<file path="src/rtl/risc_pkg.sv">
// Shared definitions for the accumulator CPU: widths, opcodes, phase encodings
// and the per-phase control word.
package risc_pkg;

  localparam int AWIDTH = 5;
  localparam int DWIDTH = 8;

  localparam logic [2:0] HLT = 3'd0;
  localparam logic [2:0] SKZ = 3'd1;
  localparam logic [2:0] ADD = 3'd2;
  localparam logic [2:0] AND = 3'd3;
  localparam logic [2:0] XOR = 3'd4;
  localparam logic [2:0] LDA = 3'd5;
  localparam logic [2:0] STO = 3'd6;
  localparam logic [2:0] JMP = 3'd7;

  typedef enum logic [2:0] {
    INST_ADDR  = 3'd0,
    INST_FETCH = 3'd1,
    INST_LOAD  = 3'd2,
    IDLE       = 3'd3,
    OP_ADDR    = 3'd4,
    OP_FETCH   = 3'd5,
    ALU_OP     = 3'd6,
    STORE      = 3'd7
  } phase_t;

  typedef struct packed {
    logic sel;
    logic rd;
    logic ld_ir;
    logic inc_pc;
    logic ld_pc;
    logic ld_ac;
    logic wr;
    logic data_e;
  } ctrl_t;

  // Opcodes that read an operand from memory into the accumulator path.
  function automatic logic is_alu(input logic [2:0] op);
    return (op == ADD) || (op == AND) || (op == XOR) || (op == LDA);
  endfunction

  function automatic phase_t next_phase(input phase_t p);
    case (p)
      INST_ADDR:  return INST_FETCH;
      INST_FETCH: return INST_LOAD;
      INST_LOAD:  return IDLE;
      IDLE:       return OP_ADDR;
      OP_ADDR:    return OP_FETCH;
      OP_FETCH:   return ALU_OP;
      ALU_OP:     return STORE;
      default:    return INST_ADDR;
    endcase
  endfunction

endpackage

</file>
<file path="src/rtl/risc_memory.sv">
// Unified program/data memory: synchronous write, combinational read.
module risc_memory #(
  parameter int AWIDTH = risc_pkg::AWIDTH,
  parameter int DWIDTH = risc_pkg::DWIDTH
) (
  input  logic              clk,
  input  logic [AWIDTH-1:0] addr,
  input  logic              rd,
  input  logic              wr,
  input  logic [DWIDTH-1:0] wdata,
  output logic [DWIDTH-1:0] rdata
);

  logic [DWIDTH-1:0] array [0:(1<<AWIDTH)-1];

  always_ff @(posedge clk) begin
    if (wr) array[addr] <= wdata;
  end

  assign rdata = rd ? array[addr] : '0;

endmodule

</file>
<file path="src/rtl/risc_cpu.sv">
// 8-bit accumulator CPU; every instruction walks the same eight phases, with
// controller, ALU, PC and address mux kept inline around the memory.
module risc_cpu #(
  parameter int AWIDTH = risc_pkg::AWIDTH,
  parameter int DWIDTH = risc_pkg::DWIDTH
) (
  input  logic clk,
  input  logic rst,
  output logic halt
);

  import risc_pkg::*;

  logic [AWIDTH-1:0] pc;
  logic [DWIDTH-1:0] ir;
  logic [DWIDTH-1:0] acc;
  phase_t            phase;
  ctrl_t             ctrl;

  logic [2:0]        opcode;
  logic [AWIDTH-1:0] operand;
  logic [AWIDTH-1:0] addr;
  logic [DWIDTH-1:0] mem_data;
  logic [DWIDTH-1:0] wdata;
  logic [DWIDTH-1:0] alu_out;
  logic              zero;
  logic              is_hlt;
  logic              wr_en;

  assign opcode  = ir[DWIDTH-1 -: 3];
  assign operand = ir[AWIDTH-1:0];
  assign zero    = (acc == '0);
  assign is_hlt  = (opcode == HLT);
  assign addr    = ctrl.sel ? pc : operand;
  assign wdata   = ctrl.data_e ? acc : '0;
  // A reset landing on the STORE edge must not let the write through.
  assign wr_en   = ctrl.wr & rst;

  always_comb begin
    ctrl = '0;
    case (phase)
      INST_ADDR:  ctrl.sel = 1'b1;
      INST_FETCH: begin
        ctrl.sel = 1'b1;
        ctrl.rd  = 1'b1;
      end
      INST_LOAD, IDLE: begin
        ctrl.sel   = 1'b1;
        ctrl.rd    = 1'b1;
        ctrl.ld_ir = 1'b1;
      end
      OP_ADDR:  ctrl.inc_pc = !is_hlt;
      OP_FETCH: ctrl.rd     = is_alu(opcode);
      ALU_OP: begin
        ctrl.rd     = is_alu(opcode);
        ctrl.inc_pc = (opcode == SKZ) && zero;
        ctrl.ld_pc  = (opcode == JMP);
        ctrl.data_e = (opcode == STO);
      end
      STORE: begin
        ctrl.rd     = is_alu(opcode);
        ctrl.ld_ac  = is_alu(opcode);
        ctrl.ld_pc  = (opcode == JMP);
        ctrl.wr     = (opcode == STO);
        ctrl.data_e = (opcode == STO);
      end
      default: ctrl = '0;
    endcase
  end

  always_comb begin
    alu_out = acc;
    case (opcode)
      ADD:     alu_out = acc + mem_data;
      AND:     alu_out = acc & mem_data;
      XOR:     alu_out = acc ^ mem_data;
      LDA:     alu_out = mem_data;
      default: alu_out = acc;
    endcase
  end

  // Halting parks the sequencer in OP_ADDR with every load disabled.
  always_ff @(posedge clk) begin
    if (!rst) begin
      pc    <= '0;
      ir    <= '0;
      acc   <= '0;
      phase <= INST_ADDR;
      halt  <= 1'b0;
    end else begin
      if (!(phase == OP_ADDR && is_hlt)) phase <= next_phase(phase);
      halt <= ((phase == IDLE) || (phase == OP_ADDR)) && is_hlt;
      if (ctrl.ld_ir) ir <= mem_data;
      if (ctrl.ld_pc)       pc <= operand;
      else if (ctrl.inc_pc) pc <= pc + 1'b1;
      if (ctrl.ld_ac) acc <= alu_out;
    end
  end

  risc_memory #(
    .AWIDTH(AWIDTH),
    .DWIDTH(DWIDTH)
  ) memory_inst (
    .clk   (clk),
    .addr  (addr),
    .rd    (ctrl.rd),
    .wr    (wr_en),
    .wdata (wdata),
    .rdata (mem_data)
  );

endmodule

</file>
<file path="config.mk">
export PLATFORM = asap7
export DESIGN_NAME = risc_cpu
export DESIGN_NICKNAME = d
export VERILOG_FILES = /design/src/rtl/risc_pkg.sv /design/src/rtl/risc_memory.sv /design/src/rtl/risc_cpu.sv
export SDC_FILE = /design/constraint.sdc
export NUM_CORES = 1
export LEC_CHECK = 0
export BUFFER_PORTS_ARGS = -buffer_cell BUFx2_ASAP7_75t_R
export CAP_MARGIN = 20
export CORE_ASPECT_RATIO = 0.6
export CORE_MARGIN = 1
export CORE_UTILIZATION = 43
export CORNER = BC
export CTS_BUF_LIST = BUFx4_ASAP7_75t_R BUFx8_ASAP7_75t_R BUFx16f_ASAP7_75t_R
export DETAILED_ROUTE_END_ITERATION = 16
export PLACE_DENSITY = 0.57
export SETUP_SLACK_MARGIN = 40.0
export SLEW_MARGIN = 20
export SYNTH_ARGS = -nofsm -noshare
export SYNTH_HDL_FRONTEND = slang
export SYNTH_SLANG_ARGS = --single-unit
</file>
<file path="constraint.sdc">
# times in ps, capacitances in fF
create_clock -name clk -period 700 [get_ports clk]
set_input_delay 35 -clock clk [delete_from_list [all_inputs] [get_ports clk]]
set_output_delay 35 -clock clk [all_outputs]
set_load 1 [all_outputs]
</file>
Yosys cells after proc, flatten, opt, wreduce, memory -nomap -nowiden --
Memory sizes are Yosys's and may differ from the RTL's. Cells that the tools add are included.
Storage, ports and cells: input bits 2, output and inout bits 1, flip-flop bits (word level) 25, word-level logic and storage cells 60, memories kept 1, memory bits (writable) 256
Memories:
- memory_inst.array | words 32, width 8, read ports 1, clocked after Yosys merged registers in 0, write ports 1, line risc_memory.sv:14 | logic [DWIDTH-1:0] array [0:(1<<AWIDTH)-1];
Cells by class: add/sub/neg operators 2, muxes and demuxes 16, bitwise gates (word level) 3, reductions and logical operators 19, eq/ne operators 14
Operators by type and width (count):
- $pmux 8 s4 | 1
- $eq 3x3->1 const B | 8
- $pmux 3 s7 | 1
- $mux 8 | 2
- $mux 5 | 3
- $eq 3x2->1 const B | 4
- $add 8x8->8 | 1
- $and 8x8->8 | 1
- $logic_not 8->1 | 1
- $xor 8x8->8 | 1
- $eq 3x1->1 const B | 2
- $logic_not 3->1 | 2
- $mux 1 | 6
- $reduce_or 3->1 | 2
- $add 5x1->5 const B | 1
- $logic_or 1x1->1 | 4
- $pmux 1 s2 | 2
- $reduce_bool 4->1 | 1
- $reduce_or 2->1 | 2
- $reduce_or 4->1 | 1
- $logic_and 1x1->1 | 3
- $mux 2 | 1
- $reduce_and 2->1 | 1
- $reduce_bool 2->1 | 1
- 2 further kinds | 2

Depth between registers and ports, before layout --
Gate-level depths: netlist (run 1).
word-level depth 8, mapped depth 17, mapped depth without buffers 14

Hierarchy --
A second synthesis (run 1) with hierarchy kept.
Unflattened totals: cells, all modules 1618, area, all modules 206.861 sq um
By module, submodules not included:
- risc_memory | seq. area each 74.650 sq um, area each 175.441 sq um, times used 1, cells an instance 1350
- risc_cpu | seq. area each 7.290 sq um, area each 31.420 sq um, times used 1, cells an instance 268

Worst setup path after synthesis (run 1) --
OpenSTA, ideal clock, no wires.
path type reg2reg, start point reg phase[2], end point reg acc[6], path buffers 2, setup time 10.1 ps, stages on the path, launching flop included 17, arrival time 360.1 ps, path slack 329.8 ps, required time 689.9 ps, period minus slack after synthesis 370.2 ps, cell sequence DFFHQNx1 -> BUFx6f -> OR4x1 -> OA31x2 -> OR2x2 -> OA33x2 -> AND4x1 -> AO21x1 -> BUFx2 -> FAx1 -> INVx1 -> AO22x1 -> OA22x2 -> OA21x2 -> XNOR2x1 -> AO221x1 -> OA211x2
On the way: longest elaborated chain between the ends 8, elaborated cells between the ends (all ways) 21, classes of those cells 1 x add/sub; 6 x eq/ne; 6 x mux; 2 x bitwise; 5 x reduce/logical; 1 x memory
RTL lines:
- from (decl) | line risc_cpu.sv:17 | phase_t phase;
- from (signal assigned) | line risc_cpu.sv:91 | if (!(phase == OP_ADDR && is_hlt)) phase <= next_phase(phase);
- $eq 3x2->1 (tied with other cells) | line risc_cpu.sv:41 | case (phase)
- $reduce_or 4->1 (no line)
- $mux 1 | line risc_cpu.sv:41
- $mux 5 | line risc_cpu.sv:34 | assign addr = ctrl.sel ? pc : operand;
- $mem_v2 32x8
- $mux 8 | line risc_memory.sv:20 | assign rdata = rd ? array[addr] : '0;
- $add 8x8->8 (tied with other cells) | line risc_cpu.sv:74 | ADD: alu_out = acc + mem_data;
- $pmux 8 s4 | line risc_cpu.sv:73 | case (opcode)
- to (signal assigned) | line risc_cpu.sv:96 | if (ctrl.ld_ac) acc <= alu_out;
- to (decl) | line risc_cpu.sv:16 | logic [DWIDTH-1:0] acc;
Parallel ways exist; a longest one is shown, timed or not. A chain may end at the register's enable or synchronous reset.

Worst setup path in the final report (run 1) --
start point reg phase[2], end point reg acc[5]
Same word-level chain as after synthesis.

==> impl_metrics.csv, run 1 <==
group,metric,value,unit
outcome,outcome,"finished, final reports clean",
power,p_clk_share,36.9,%
setup_path,crit_required,761,ps
power,p_leak,138,nW
drt,dr_total_vias,14100,
grt,grt_usage,10.4,%
yosys,synthAdderAreaFrac,0.456,%
clocking,clock-sinks,281,
yosys,synth_compound_area_share,26.6,%
setup_path,start_kind,"register",
timing,rsz0062_at_grt,"no",
place,gp_congestion,0.617,
yosys,yosys_warnings,1,
timing,slew_viol_final,0,
yosys,synth_comb_area_leader,"compound AO/OA/AOI/OAI gates",
clocking,cts_resized,0,
setup_path,slowest_delay,61,ps
yosys,ys.flop_type,"DFFHQNx1",
setup_path,crit_slowest_cell,"DFFHQNx1",
clocking,cts-hold-fix-buffers,0,
floorplanning,die-area,570,um^2
floorplanning,initial_core_util,43.5,%
clocking,cts_root_buffer,"BUFx8",
yosys,synthTopCellsByArea,"DFFHQNx1 40%, AO21x1 12%, NOR2x1 11%, AND2x2 5.1%, NAND2x1 4.7%",
timing,worstMarginPinSlew,225,ps
yosys,netlist_instances,1615,
power,ir_drop,2290,uV
floorplanning,die_width,30.2,um
setup_path,worstPathArrival,583,ps
finish,nets,1527,
place,dp_hpwl,3.35,mm
setup_path,r2r_setup_slack,178,ps
floorplanning,core_area,470,um^2
finish,area_growth,1.06,%
drt,drt-initial-drc-count,491,
power,power_frac_comb,11.5,%
drt,viasPerCell,8.32,
yosys,synth_top_cell_area_share,40.1,%
floorplanning,rows,62,
setup_path,path_cells,"BUFx3 -> AND2x2 -> AO21x2 -> BUFx3 -> AND2x2 -> OR3x1 -> AND5x1 -> AND3x1 -> NOR2x1 -> INVx2 -> OA211x2 -> AO211x2 -> NOR3x1 -> XOR2x2 -> AO221x1 -> OA211x2",
drt,drtPass1Iterations,4,
power,seqPwrFrac,51.6,%
clocking,cts_buffers,15,
setup_path,path_class,"reg2reg",
drt,final_antenna_net_count,0,
timing,fmax,1920,MHz
drt,wl_per_cell,2.95,um
yosys,ys_ff_latch,281,
timing,min_period,522,ps
clocking,clock_path_buffers,3,
floorplanning,io_pins,3,
timing,finalSetupTns,0,ps
yosys,synth_fp_nets,1619,
clocking,cts_tree,"done",
setup_path,cp_max_fo,57,
yosys,avgSynthCellArea,0.127,um^2
drt,wl,4.98,mm
power,total_power,1.20,mW
min_path,hold_path_class,"in2reg",
timing,hold_violations,0,
yosys,ys_async_sr_fraction,0,%
power,p_switching,0.317,mW
clocking,h-tree-depth,1,
grt,grt_pass1_wl,7.32,mm
yosys,synth-simple-area-share,25.0,%
yosys,syn_area,204,um^2
setup_path,critPathTopFamily,"compound AO/OA/AOI/OAI gates",
finish,drive_above_1_share,22.2,%
power,swShare,26.5,%
power,power.density,5800,nW/um^2
yosys,synth_xor_area_share,0.948,%
clocking,cts_setup_buffers,0,
grt,grt_pass1_vias,11900,
grt,grt_max_degree,58,
yosys,yosysTopAreaCell,"DFFHQNx1",
finish,fill_cells,2303,
timing,setup_violations,0,
timing,max-slew-margin-rel,29.6,%
clocking,clk_pin_slew_worst_paths,20,ps
setup_path,cp.buffers_inverters,3,
setup_path,cp-end-kind,"register",
yosys,ys_seq_area_share,40.1,%
place,preCtsSetupSlack,177,ps
timing,setup_ws,178,ps
place,portBuffers,2,
drt,drc_errors,0,
timing,timing.final.crit_share,74.6,%
clocking,clock_latency,69,ps
timing,fin_skew,8.25,ps
grt,grt-ovfl-total,0,
finish,antenna_cells,0,
floorplanning,fp.dieH,18.9,um
yosys,yosysUniqueCellTypes,46,
flow_run,drv_cap,0,
power,intPower,0.881,mW
[per-layer routing]
metal  share of wire [%]  global-route usage [%]  routed length [um]  up-vias
M1                     -                       -                   -     5282
M2                    48                    30.0                2380     7936
M3                    40                    17.0                2000      775
M4                    11                    3.32                 546       57
M5                   1.2                    1.00                  62        0
M6                     0                       0                   0        0
M7                     0                       0                   0        -
[final cells by class]
type | instances | area (um^2) | share of cell area [%]
inverter | 103 | 4.52 | 2.19
timing repair buffer | 14 | 1.43 | 0.691
clock buffer | 19 | 5.22 | 2.53
clock inverter | 7 | 0.671 | 0.325
multi-input combinational | 1108 | 108 | 52.4
sequential | 281 | 81.9 | 39.7
tap | 156 | 4.55 | 2.20
[final timing paths]
| kind | from | endpoint | cells past startpoint |
|---|---|---|---|
| hold / removal | rst | halt$_SDFF_PN0_ | 2 |
| hold reg to reg | memory_inst.array[31][3]$_DFFE_PP_ | memory_inst.array[31][3]$_DFFE_PP_ | 1 |
| setup reg to reg | phase[2]$_SDFFE_PN0N_ | acc[5]$_SDFFE_PN0P_ | 16 |
| setup / recovery | phase[2]$_SDFFE_PN0N_ | acc[5]$_SDFFE_PN0P_ | 16 |
[sequential cells by signal, indices dropped and copies added (netlist names)]
signal / count
phase: 3
memory_inst.array: 256
ir: 8
acc: 8
halt: 1
pc: 5
[layout by cell type (no fill, tap or decap), types with 17 or more instances in the layout]
master    instances
OAI21x1          26
AO22x1           28
OA211x2          59
OA21x2           57
NOR2x1          251
NAND2x1         111
OR4x1            17
AOI211x1         17
AO21x1          271
INVx1           102
AND2x2          120
DFFHQNx1        281
[synth_stat cells (5+ instances only)]
library cell / instances
AO32x1: 8
NOR2x1: 251
AO22x1: 28
INVx1: 102
OA21x2: 57
OA211x2: 59
OAI21x1: 26
OA33x2: 12
AO21x1: 272
DFFHQNx1: 281
BUFx2: 102
NAND2x1: 111
OR2x2: 16
AND3x1: 15
AND2x2: 120
XNOR2x2: 7
OR4x1: 17
AOI21x1: 15
AND4x1: 11
OR3x1: 16
AO33x2: 10
AO221x1: 7
BUFx3: 15
AOI211x1: 17
AND5x1: 5
[logic make-up (layout without fill, tap and decap cells)]
kind of cell,after synthesis,count (layout)
AO/OA/AOI/OAI,518,518
XOR/XNOR,12,12
adder cells (fa/ha/maj),6,6
buffers and inverters,226,143
flip-flops,281,281
AND/OR/NAND/NOR,572,572
[worst reg2reg max path, stage by stage (launching register included)]
cell	delay, ps
DFFHQNx1	61
BUFx3	45
AND2x2	42
AO21x2	57
BUFx3	83
AND2x2	20
OR3x1	21
AND5x1	18
AND3x1	13
NOR2x1	15
INVx2	16
OA211x2	32
AO211x2	20
NOR3x1	11
XOR2x2	26
AO221x1	17
OA211x2	19
[metrics by stage]
step / std cells / utilization, % / area, um^2 / hold WS (ps)
6_report: 1688 / 44.0 / 207 / 8.01
4_1_cts: 1688 / 44.0 / 207 / 1.70
5_1_grt: 1688 / 44.0 / 207 / 5.70
3_5_place_dp: 1662 / 42.7 / 201 / 36.8
3_3_place_gp: 1661 / 42.7 / 201 / 36.1
2_1_floorplan: 1615 / - / 204 / 34.7
[power by group through the flow]
stage	clock (mW)	sequential, mW	combinational (mW)
6_report	0.442	0.619	0.138
5_1_grt	0.460	0.619	0.143
4_1_cts	0.444	0.620	0.137
3_5_place_dp	0	0.641	0.137
3_3_place_gp	0	0.641	0.136
2_1_floorplan	0	0.636	0.129
Note: power is estimated with default switching activity, not from simulation.
==> inputs of run 2 (changes only) <==
==> constraint.sdc (replaced) <==
# times in ps, capacitances in fF
create_clock -name clk -period 540 [get_ports clk]
set_input_delay 27 -clock clk [delete_from_list [all_inputs] [get_ports clk]]
set_output_delay 27 -clock clk [all_outputs]
set_load 1 [all_outputs]
==> run 2 against run 1 <==
  * Clock power up 21%
  * Total power up 27%
  * Via count up 0.83%
  * Critical path depth up 1
  * Wire length about the same
  * Sequential cell count unchanged
  * Global-route usage down 0.072 points
  * Final area up 0.26%
  * Core utilization up 0.11 points
  * Clock-buffer cell count up 1
  * Maximum frequency up 13%
  * Critical path type unchanged
  * Highest routed layer unchanged
==> impl_metrics.csv, run 2 (synthesized netlist as in run 1, its figures left out) <==
group,metric,value,unit
outcome,outcome,"finished, final reports clean",
setup_path,start_kind,"register",
finish,largest_register_ffs,256,
clocking,cts_setup_buffers,0,
timing,worstMarginPinSlew,208,ps
setup_path,path_class,"reg2reg",
finish,seq_area,81.9,um^2
finish,final_common_cell,"DFFHQNx1",
floorplanning,die-area,570,um^2
timing,fin_skew,7.88,ps
clocking,cts_root_buffer,"BUFx8",
finish,area_growth,1.33,%
min_path,hold_path_class,"in2reg",
setup_path,cp-end-kind,"register",
power,total_power,1.52,mW
timing,timing.final.crit_share,85.5,%
finish,antenna_cells,0,
timing,hold_violations,0,
drt,wl,4.98,mm
floorplanning,rows,62,
drt,dr_total_vias,14200,
setup_path,reg2reg_from,"phase[2]$_SDFFE_PN0N_",
clocking,clock_path_buffers,3,
timing,max-slew-margin-rel,34.9,%
floorplanning,die_width,30.2,um
drt,viasPerCell,8.34,
drt,final_antenna_net_count,0,
flow_run,drv_cap,0,
drt,drc_errors,0,
power,power_frac_comb,12.2,%
power,p_leak,139,nW
min_path,holdCritStartpoint,"rst",
power,ir_drop,2800,uV
finish,multi_input_area,108,um^2
finish,fill_cells,2334,
finish,fin_area,207,um^2
drt,drtPass1Iterations,4,
min_path,holdPathEnd,"phase[2]$_SDFFE_PN0N_",
clocking,cts-hold-fix-buffers,1,
grt,grt_usage,10.3,%
setup_path,worstRegToRegCells,17,
timing,slew_viol_final,0,
drt,drt-initial-drc-count,388,
floorplanning,fp.dieH,18.9,um
timing,min_period,462,ps
power,swShare,26.3,%
finish,top_register,"memory_inst.array",
finish,top_regs,"memory_inst.array x256, acc x8, ir x8",
timing,fin_hold_ws,8.52,ps
clocking,clock_latency,67,ps
finish,drive_above_1_share,22.7,%
grt,grt_pass1_vias,11800,
clocking,cts_buffers,15,
grt,grt_max_degree,50,
setup_path,cp-startpoint,"phase[2]$_SDFFE_PN0N_",
setup_path,cp_max_fo,49,
place,place_area,202,um^2
min_path,hold_depth,3,
setup_path,reg2reg_to,"acc[5]$_SDFFE_PN0P_",
floorplanning,core_area,470,um^2
power,intPower,1.12,mW
finish,fin_cells,1698,
power,power.density,7350,nW/um^2
place,gp_congestion,0.599,
clocking,clk_pin_slew_worst_paths,17,ps
timing,fmax,2170,MHz
power,p_switching,0.400,mW
timing,finalSetupTns,0,ps
power,seqPwrFrac,52.7,%
finish,final_cell_mix,"281 x DFFHQNx1, 271 x AO21x1, 251 x NOR2x1",
grt,grt_pass1_wl,7.28,mm
setup_path,worstPathArrival,520,ps
floorplanning,io_pins,3,
clocking,h-tree-depth,1,
floorplanning,initial_core_util,43.5,%
place,dpl.cell_count,1672,
place,dp_hpwl,3.37,mm
place,portBuffers,2,
power,p_clk_share,35.1,%
clocking,clock-sinks,281,
finish,nets,1538,
grt,grt-ovfl-total,0,
clocking,cts_resized,0,
drt,wl_per_cell,2.94,um
clocking,cts_tree,"done",
timing,setup_violations,0,
timing,rsz0062_at_grt,"no",
setup_path,crit_required,598,ps
setup_path,r2r_setup_slack,78,ps
-- run 2: cell count changes in the layout (fill, tap and decap cells not counted), sizes merged --
cell,previous run,this run
BUF,33,45
INV,110,108
-- run 2: stage by stage --
step / utilization [%] / setup slack (ps)
floorplan: - / 170
global placement: 42.9 / 94.5
detailed placement: 42.9 / 88.6
CTS: 44.1 / 92.3
global route: 44.1 / 70.2
finish: 44.1 / 78.2
-- run 2: per-layer routing --
metal  GRT usage [%]  vias up  wire (um)
M4              2.74       44        500
M5             0.842        0         46
M2              31.2     8048       2490
M3              16.3      771       1940
M6                 0        0          0
M7                 0        -          0
M1                 -     5303          -
-- run 2: how the worst max path moves through the flow --
stage	endpoint	slack, ps	depth (start not counted)
global route	acc[5]$_SDFFE_PN0P_	70	17
finish	acc[5]$_SDFFE_PN0P_	78	17
floorplan	acc[6]$_SDFFE_PN0P_	170	16
global placement	acc[5]$_SDFFE_PN0P_	94	15
detailed placement	acc[5]$_SDFFE_PN0P_	89	17
CTS	acc[5]$_SDFFE_PN0P_	92	17
-- run 2: worst max-delay path, cell delays in order, from the launching register on --
cell and delay [ps]:
DFFHQNx1 42, BUFx6f 28, AND2x2 24, AO21x2 45
BUFx6f 29, BUFx3 25, AOI21x1 11, AOI22x1 11
AND5x1 30, AND3x1 22, NOR2x1 18, INVx2 19
AND4x1 25, AO211x2 20, NOR3x1 12, XOR2x2 26
AO221x1 17, OA211x2 20
-- run 2: area by class of cell --
class / instances / share of cell area [%]
clock buffer: 20 / 2.39
multi-input combinational: 1108 / 52.3
clock inverter: 5 / 0.169
inverter: 103 / 2.18
tap: 156 / 2.20
sequential: 281 / 39.5
timing repair buffer: 25 / 1.23
-- run 2: power groups by stage --
stage	Combinational [mW]	Sequential, mW	Clock [mW]
2_1_floorplan	0.167	0.824	0
3_3_place_gp	0.183	0.831	0
3_5_place_dp	0.184	0.831	0
4_1_cts	0.184	0.803	0.540
5_1_grt	0.192	0.802	0.563
6_report	0.186	0.802	0.535
==> inputs of run 3 (changes only) <==
--- a/config.mk
+++ b/config.mk
@@ -14,6 +14,7 @@
 export CTS_BUF_LIST = BUFx4_ASAP7_75t_R BUFx8_ASAP7_75t_R BUFx16f_ASAP7_75t_R
 export DETAILED_ROUTE_END_ITERATION = 16
 export PLACE_DENSITY = 0.57
+export REMOVE_ABC_BUFFERS = 1
 export SETUP_SLACK_MARGIN = 40.0
 export SLEW_MARGIN = 20
 export SYNTH_ARGS = -nofsm -noshare
==> run 3 against run 2 <==
  * Register-to-register slack gained 2 ps
  * Wire length increased by 1.2%
  * Via count is 1.1% lower
  * First-iteration DRC count down 7.5%
  * Largest cell class unchanged
  * Critical path depth fell by 3
  * Sequential power about the same
  * Largest power group unchanged
  * Critical path type unchanged
  * Total power increased by 1.2%
==> impl_metrics.csv, run 3 (synthesized netlist as in run 1, its figures left out) <==
group,metric,value,unit
setup_path,cp-startpoint,"phase[2]$_SDFFE_PN0N_",
clocking,cts_root_buffer,"BUFx8",
finish,top_regs,"memory_inst.array x256, acc x8, ir x8",
clocking,cts_buffers,15,
finish,drive_above_1_share,22.5,%
finish,fill_cells,2316,
min_path,hold_path_class,"in2reg",
floorplanning,io_pins,3,
clocking,clock_latency,69,ps
clocking,clk_pin_slew_worst_paths,21,ps
finish,antenna_cells,0,
flow_run,drv_cap,0,
floorplanning,die_width,30.2,um
setup_path,cp-end-kind,"register",
min_path,holdCritStartpoint,"rst",
timing,timing.final.crit_share,85.2,%
drt,wl,5.05,mm
finish,area_growth,1.25,%
grt,grt-ovfl-total,0,
clocking,clock-sinks,281,
grt,grt_use_m3,16.6,%
finish,utilization,44.0,%
finish,fin_cells,1694,
power,p_leak,139,nW
power,power.density,7440,nW/um^2
floorplanning,initial_core_util,43.5,%
drt,final_antenna_net_count,0,
floorplanning,fp.dieH,18.9,um
clocking,h-tree-depth,1,
place,preCtsSetupSlack,89.3,ps
clocking,cts_tree,"done",
timing,fin_hold_ws,6.17,ps
setup_path,reg2reg_from,"phase[2]$_SDFFE_PN0N_",
power,total_power,1.54,mW
finish,top_register,"memory_inst.array",
finish,largest_register_ffs,256,
timing,fmax,2170,MHz
timing,hold_violations,0,
setup_path,start_kind,"register",
grt,use_m4,4.42,%
finish,final_common_cell,"DFFHQNx1",
timing,worstMarginPinSlew,223,ps
drt,dr_total_vias,14000,
place,dp_hpwl,3.39,mm
drt,viasPerCell,8.27,
setup_path,path_class,"reg2reg",
floorplanning,die-area,570,um^2
grt,grt_pass1_wl,7.35,mm
grt,grt_max_degree,37,
drt,drt-initial-drc-count,359,
setup_path,worstPathArrival,520,ps
place,gp_congestion,0.600,
grt,grt_usage,10.5,%
setup_path,cp_max_fo,36,
clocking,clock_path_buffers,3,
timing,fin_skew,8.84,ps
timing,max-slew-margin-rel,30.2,%
place,dpl.cell_count,1668,
drt,wl_per_cell,2.98,um
timing,setup_ws,79.8,ps
finish,final_cell_mix,"281 x DFFHQNx1, 271 x AO21x1, 251 x NOR2x1",
grt,top_usage_layer,"M2",
clocking,cts_setup_buffers,0,
finish,multi_input_area,108,um^2
place,place_area,201,um^2
setup_path,crit_required,600,ps
drt,drc_errors,0,
timing,slew_viol_final,0,
grt,grt_pass1_vias,11700,
floorplanning,rows,62,
timing,setup_violations,0,
drt,drtPass1Iterations,4,
timing,min_period,460,ps
timing,rsz0062_at_grt,"no",
outcome,outcome,"finished, final reports clean",
grt,use_m2,30.0,%
timing,finalSetupTns,0,ps
power,ir_drop,2740,uV
place,portBuffers,2,
finish,seq_area,81.9,um^2
floorplanning,core_area,470,um^2
finish,fin_area,207,um^2
finish,nets,1534,
[run 3: layout make-up]
type	count	area share (%)
Inverter	103	2.18
Sequential cell	281	39.6
Clock buffer	21	2.55
Clock inverter	4	0.169
Timing Repair Buffer	21	1.01
Multi-Input combinational cell	1108	52.3
Tap cell	156	2.20
[run 3: critical path: stages, from the launching register on]
cell and delay, ps:
DFFHQNx1 47, BUFx3 38, OA21x2 56, BUFx6f 34
BUFx6f 27, NAND2x1 7, AO33x2 28, OR5x1 30
OAI21x1 30, OA211x2 28, AO32x2 25, NOR3x1 14
XOR2x2 26, AO221x1 17, OA211x2 19
[run 3: repair_timing]
| item | CTS | global route |
|---|---|---|
| hold buffers | 1 | 0 |
| hold endpoints to repair | 5 | 0 |
| gates resized for setup | 0 | 0 |
| endpoints found under the setup margin | 0 | 0 |
[run 3: routing by layer]
layer	routed length, um	vias up
M7	0	-
M6	1	0
M5	44	4
M4	606	56
M3	1960	773
M2	2440	7878
M1	-	5295
[run 3: power breakdown]
group	switching (mW)	internal, mW
Sequential	0.0142	0.788
Combinational	0.107	0.0757
Clock	0.280	0.275
Total	0.401	1.14
[run 3: path summary, 6_finish.rpt]
| kind | end | slack, ps | cells after the start |
|---|---|---|---|
| worst max-delay path | acc[5]$_SDFFE_PN0P_ | 80 | 14 |
| worst min-delay path | phase[2]$_SDFFE_PN0N_ | 6 | 3 |
| worst max register to register | acc[5]$_SDFFE_PN0P_ | 80 | 14 |
| worst min register to register | memory_inst.array[31][3]$_DFFE_PP_ | 37 | 1 |
